### config.mk
export PLATFORM = ihp-sg13g2
export DESIGN_NAME = audio_spi_arbiter
export DESIGN_NICKNAME = d
export VERILOG_FILES = /design/src/rtl/audio_spi_arbiter.sv
export SDC_FILE = /design/constraint.sdc
export NUM_CORES = 1
export LEC_CHECK = 0
export ABC_CLOCK_PERIOD_IN_PS = 3400
export BUFFER_PORTS_ARGS = -buffer_cell sg13g2_buf_1
export CORE_ASPECT_RATIO = 1.25
export CORE_MARGIN = 25
export CORE_UTILIZATION = 55
export CTS_CLUSTER_SIZE = 6
export DETAILED_ROUTE_END_ITERATION = 16
export GPL_ROUTABILITY_DRIVEN = 0
export PLACE_DENSITY_LB_ADDON = 0.08
export SYNTH_ARGS = -nofsm -noshare
export SYNTH_HDL_FRONTEND = slang
export SYNTH_SLANG_ARGS = --single-unit
### constraint.sdc
create_clock -name iCLK_50 -period 3.4 [get_ports iCLK_50]
set_clock_uncertainty 0.05 [all_clocks]
set_input_delay 0 -clock iCLK_50 [delete_from_list [all_inputs] [get_ports iCLK_50]]
set_output_delay 0 -clock iCLK_50 [all_outputs]
set_load 0.05 [all_outputs]
### src/rtl/audio_spi_arbiter.sv
// audio_spi_arbiter: two-requester round-robin arbiter driving one 16-bit codec SPI register frame per grant
module audio_spi_arbiter #(
  parameter int CLK_DIV   = 63,
  parameter int GAP_TICKS = 4
) (
  input  logic       iCLK_50,
  input  logic       iRESET,
  input  logic       iREQ0,
  input  logic       iWR0,
  input  logic [6:0] iADDR0,
  input  logic [7:0] iWDATA0,
  output logic       oACK0,
  input  logic       iREQ1,
  input  logic       iWR1,
  input  logic [6:0] iADDR1,
  input  logic [7:0] iWDATA1,
  output logic       oACK1,
  output logic [7:0] oRDATA,
  output logic       oBUSY,
  output logic       oGNT,
  output logic       oCS_n,
  output logic       oSCLK,
  output logic       oDIN,
  input  logic       iDOUT
);
  typedef enum logic [2:0] {IDLE, SETUP, LOW, HIGH, HOLD, GAP} state_t;
  state_t      state;
  logic [15:0] div;
  logic [14:0] tx;
  logic [7:0]  rx;
  logic [4:0]  cnt;
  logic [7:0]  gap;
  logic        last;
  logic        tick;
  logic        sel;
  logic [15:0] frame;
  // requester 1 wins when alone or when requester 0 was served last; reads send 0xFF as filler
  always_comb begin
    tick  = div == 16'(CLK_DIV - 1);
    sel   = (iREQ0 & iREQ1) ? ~last : iREQ1;
    frame = sel ? {iADDR1, ~iWR1, iWR1 ? iWDATA1 : 8'hFF}
                : {iADDR0, ~iWR0, iWR0 ? iWDATA0 : 8'hFF};
    oBUSY = state != IDLE;
  end
  // frame sequencer: grant, 16 SCLK periods (drive on fall, sample on rise), hold, inter-frame gap
  always_ff @(posedge iCLK_50) begin
    if (iRESET) begin
      state  <= IDLE;
      div    <= '0;
      tx     <= '0;
      rx     <= '0;
      cnt    <= '0;
      gap    <= '0;
      last   <= 1'b1;
      oCS_n  <= 1'b1;
      oSCLK  <= 1'b1;
      oDIN   <= 1'b0;
      oACK0  <= 1'b0;
      oACK1  <= 1'b0;
      oRDATA <= '0;
      oGNT   <= 1'b0;
    end else begin
      oACK0 <= 1'b0;
      oACK1 <= 1'b0;
      if (state != IDLE) div <= tick ? '0 : div + 16'd1;
      case (state)
        IDLE: if (iREQ0 | iREQ1) begin
          tx    <= frame[14:0];
          oDIN  <= frame[15];
          oGNT  <= sel;
          last  <= sel;
          oCS_n <= 1'b0;
          cnt   <= '0;
          div   <= '0;
          state <= SETUP;
        end
        SETUP: if (tick) begin
          oSCLK <= 1'b0;
          state <= LOW;
        end
        LOW: if (tick) begin
          oSCLK <= 1'b1;
          rx    <= {rx[6:0], iDOUT};
          cnt   <= cnt + 5'd1;
          state <= HIGH;
        end
        HIGH: if (tick) begin
          if (cnt == 5'd16) state <= HOLD;
          else begin
            oSCLK <= 1'b0;
            oDIN  <= tx[14];
            tx    <= {tx[13:0], 1'b0};
            state <= LOW;
          end
        end
        HOLD: if (tick) begin
          oCS_n  <= 1'b1;
          oACK0  <= ~oGNT;
          oACK1  <= oGNT;
          oRDATA <= rx;
          gap    <= '0;
          state  <= GAP;
        end
        GAP: if (tick) begin
          gap <= gap + 8'd1;
          if (gap == 8'(GAP_TICKS - 1)) state <= IDLE;
        end
        default: state <= IDLE;
      endcase
    end
  end
endmodule

* After elaboration in Yosys (flattened, before gate mapping) *
Index checks and enable logic that the tools add are counted.

word-level totals
  latch bits = 0
  register bits = 70
  word-level logic and storage cells = 96
  memory bits (read-only) = 0
  memories kept = 0
  memory bits (writable) = 0
  bits of input ports = 37
  output and inout bits = 15

cells by class
  multipliers = 0
  bitwise gates (word level) = 8
  shift-type cells = 0
  $lt $le $gt $ge = 0
  reductions and logical operators = 17
  multiplexer cells = 38
  divide/modulo/power cells = 0
  add/sub/neg operators = 3
  equality and inequality tests = 16

operators by type and width
  cell                     count
  $mux W16                 5
  $mux W15                 3
  $mux W8                  4
  $pmux W15 S2             1
  $mux W3                  8
  $pmux W3 S6              1
  $add A16 B1 Y16 const B  1
  $eq A16 B6 Y1 const B    1
  $ne A2 B2 Y1 const B     8
  $pmux W8 S2              1
  $mux W5                  2
  $pmux W5 S2              1
  $mux W1                  9
  $reduce_and A3 Y1        3
  $add A8 B1 Y8 const B    1
  $eq A8 B2 Y1 const B     1
  $reduce_bool A2 Y1       4
  $reduce_and A7 Y1        1
  $eq A3 B2 Y1 const B     2
  $eq A3 B3 Y1 const B     2
  $not A1 Y1               6
  $reduce_and A2 Y1        3
  $reduce_bool A3 Y1       2
  $add A5 B1 Y5 const B    1
  10 further kinds         11

* Depth between registers and ports, before layout *
  depth after elaboration = 5
  depth in mapped cells = 9
  depth with buffers taken out = 6

* Least setup slack after synthesis *
OpenSTA, ideal clock, no wires.

  path kind = register to register
  from = register div[13]
  to = register tx[10]
  stages on the path, launching flop included = 9
  clock period less this slack = 1.312 ns
  setup slack = 2.088 ns
  setup time = 0.120 ns
  path buffers = 3
  data arrival time = 1.142 ns
  required time = 3.230 ns
  cells stage by stage = dfrbpq_1 > nor4_2 > nand4_1 > buf_4 > or4_1 > buf_4 > buf_8 > a221oi_1 > nand2b_1

between the ends
  longest elaborated chain between the ends = 3

ends and longest elaborated chain
  item                                line  source
  from (decl)                         28    logic [15:0] div;
  from (signal assigned)              65    if (state != IDLE) div <= tick ? '0 : div + 16'd1;
  $eq A16 B6 Y1                       39    tick = div == 16'(CLK_DIV - 1);
  $ne A2 B2 Y1 (no source line)       n/a
  $reduce_and A4 Y1 (no source line)  n/a
  to (signal assigned)                68    tx <= frame[14:0];
  to (signal assigned)                92    tx <= {tx[13:0], 1'b0};
  to (decl)                           29    logic [14:0] tx;

Every way passes these cells.
A chain may end at the register's enable or synchronous reset.

* Worst setup path after layout *
  from = register last
  to = register tx[0]

between the ends
  longest elaborated chain between the ends = 5

ends and longest elaborated chain
  item                    line  source
  from (decl)             33    logic last;
  from (signal assigned)  71    last <= sel;
  $not A1 Y1              40    sel = (iREQ0 & iREQ1) ? ~last : iREQ1;
  $mux W1                 40
  $mux W16                41    frame = sel ? {iADDR1, ~iWR1, iWR1 ? iWDATA1 : 8'hFF}
  $mux W15                67    IDLE: if (iREQ0 | iREQ1) begin
  $pmux W15 S2            66    case (state)

Every way passes these cells. The select of a mux whose other input is x is not followed.

==> run metrics <==
status=finished, violations left; violated checks=max-fanout violations; clk buf depth=2; hold depth=5; CTS root buf=buf_4; top-count cell post-synth=dfrbpq_1; RSZ-0062 raised after global routing=no; average cell area after synthesis=15.7 sq um; hold_sp=iWDATA0[1]; clock sinks=70; max-slew violations=0; family with the most delay on the worst path=buffers and inverters; Net Sw Power=0.305 mW; Seq cells post-synth=70; cell internal pwr=1.55 mW; H-tree levels=4; HP Class=primary input to register; Synth cell types=36; worst skew pair latency=340 ps; P per Cell Area=209 nW/um^2; slew margin rel.=0.854; Sequential Power Share=0.616; CTS tree=built; routed length per instance=21.9 um; synth warn=1; worst reg2reg path depth=8; worst r2r src=last$_SDFFE_PP1P_; Tot GR Track Use=0.0711; Starting Density=0.561; final worst-path cycle share=0.512; flop-to-flop setup slack=1660 ps; Final ANT Viol Nets=0; CP max stage delay=410 ps; placed insts=585; WHS Endpoint=tx[1]$_SDFFE_PP0P_; Comb power frac=0.064; Area Growth Syn to Fin=18.9%; ant diodes=0; Post-Syn Area=7440 sq um; worst-path fanout max=8; Post-route DRC=0; Layout Cells excl Fill=632; post-synth top area cell=dfrbpq_1; Synth Flop Type=dfrbpq_1; Setup TNS Final=0 ps; Vias=3594; CP required=3550 ps; y dimension of the die=180 um; final core utilization=0.667; vias in the first global route=3651; Crit path arrival time=1900 ps; setup violators final=0; WL final=13800 um; remaining global-route overflow=0; Final Net Count=661; length of the first detailed-routing pass in iterations=4; max-fanout violation count=1; Core ar.=13300 sq um; synth cell count leaders=dfrbpq_1, a21oi_1, nand2b_1; DIE AREA=27700 sq um; setup ws final=1660 ps; CTS buffer count=17; number of fill cells in the layout=716; post-layout minimum cycle time=1740 ps; pin count of the biggest net entering global routing=17; first-pass GRT wire length=22800 um; Sw Share=0.165; Reg clk slew, reported paths=30 ps; FF+latch area=3430 sq um; die width=154 um; Post-Syn Instances=474; # Taps=0; # IOs=52; share of post-route cells with drive strength above 1=0.0570; critical path buffer and inverter count=3; post-synthesis sequential area ratio=0.461; Max Clk Rate=0.575 GHz; Synth top area share=0.461; final HPWL from detailed placement=10500 um; Worst Tran Pin Value=366 ps; initial antenna violation count=0; Final Hold Fails=0; leak pwr=309 nW; post-placement setup slack=1740 ps; critical path cell sequence=nand2_1, buf_1, and2_1, nand3b_1, dlygate4sd3_1, nand4_1, dlygate4sd3_1, o21ai_1; PortBufs=51; Setup crit end kind=register; num rows=34; Max-cap violations=0; crit path kind=register to register; Synth area leaders=dfrbpq_1, a21oi_1, nand2b_1; Crit-path slowest cell=dlygate4sd3_1; worst vdd ir=3.41 mV; Critical Path Most Common Cell=dlygate4sd3_1; vias per inst=5.69; clock power share=0.320; Multi-input gate area=3380 sq um; RR Endpoint=tx[0]$_SDFFE_PP0P_; First DRT Iteration DRCs=257; Setup crit start kind=register
-- cell type report --
type | count | area share
clock inverter | 10 | 0.00615
inverter | 25 | 0.0156
tie | 70 | 0.0574
sequential | 70 | 0.387
multi-input combinational | 334 | 0.382
timing repair buffer | 106 | 0.107
clock buffer | 17 | 0.0443
-- worst max-delay path by stage --
| stage | from | end | slack [ps] | depth (start not counted) |
|---|---|---|---|---|
| after CTS | last$_SDFFE_PP1P_ | tx[0]$_SDFFE_PP0P_ | 1650 | 8 |
| after detailed placement | div[11]$_SDFF_PP0_ | oRDATA[2]$_SDFFE_PP0P_ | 1740 | 7 |
| final | last$_SDFFE_PP1P_ | tx[0]$_SDFFE_PP0P_ | 1660 | 8 |
| after floorplan | div[13]$_SDFF_PP0_ | tx[10]$_SDFFE_PP0P_ | 2090 | 8 |
| after global placement | div[6]$_SDFF_PP0_ | oRDATA[6]$_SDFFE_PP0P_ | 1780 | 7 |
| after global routing | div[11]$_SDFF_PP0_ | oRDATA[0]$_SDFFE_PP0P_ | 1530 | 7 |
-- power groups by stage --
stage                     Combinational, mW  Clock, mW  Sequential [mW]
after floorplan                      0.0709          0             1.15
after global placement               0.0973          0             1.15
after detailed placement             0.0987          0             1.15
after CTS                             0.116      0.609             1.14
after global routing                  0.132      0.648             1.14
final                                 0.118      0.594             1.14
-- routing by layer --
| layer | GRT usage | vias up | wire length [um] |
|---|---|---|---|
| Metal4 | 0.000322 | 0 | 730 |
| Metal3 | 0.0976 | 106 | 5330 |
| Metal5 | 0 | - | 0 |
| Metal1 | - | 1939 | - |
| Metal2 | 0.197 | 1549 | 7780 |
-- timing repair --
action,CTS,global route
hold endpoints to repair,13,0
setup buffers,0,0
hold buffers,20,0
gates resized for setup,0,0
-- layout by cell type (no fill, tap or decap), types with 8 or more instances in the layout --
| cell | Yosys | routed |
|---|---|---|
| a21oi_1 | 51 | 51 |
| a221oi_1 | 15 | 15 |
| and2_1 | 19 | 19 |
| buf_1 | 23 | 86 |
| buf_8 | 6 | 16 |
| dfrbpq_1 | 70 | 70 |
| dlygate4sd3_1 | 0 | 20 |
| inv_1 | 24 | 34 |
| mux2_1 | 8 | 8 |
| nand2_1 | 31 | 31 |
| nand2_2 | 11 | 11 |
| nand2b_1 | 33 | 33 |
| nand3_1 | 8 | 8 |
| nand4_1 | 26 | 26 |
| nor2_1 | 27 | 27 |
| nor3_1 | 12 | 12 |
| nor4_1 | 8 | 8 |
| o21ai_1 | 31 | 31 |
| tiehi | 1 | 70 |
| xnor2_1 | 11 | 11 |
-- worst reg2reg max path: stages (launching register included) --
cell           delay, ps
dfrbpq_1             200
nand2_1              100
buf_1                170
and2_1               140
nand3b_1              50
dlygate4sd3_1        360
nand4_1               90
dlygate4sd3_1        410
o21ai_1               50
-- flip-flops by register name (all words and copies together), names as in the netlist, 3 cells and up --
register  count
gap           8
state         3
oRDATA        8
tx           15
div          16
cnt           5
rx            8
-- kinds of logic after synthesis --
group           count (synthesis)  share of synthesized area
simple gates                  212                      0.274
xor+xnor                       12                     0.0234
flops                          70                      0.461
buf+inv                        69                     0.0841
mux                             8                     0.0195
other cells                     1                   0.000975
compound gates                102                      0.137
-- per-stage QoR --
step           power [mW]  cell area, sq um  hold WS, ps
6_report             1.85              8850         48.9
5_1_grt              1.92              8850         16.1
4_1_cts              1.87              8850         28.4
3_5_place_dp         1.25              8080          139
3_3_place_gp         1.25              8080          133
2_1_floorplan        1.22              7940         53.4
Note: power is estimated with default switching activity, not from simulation.
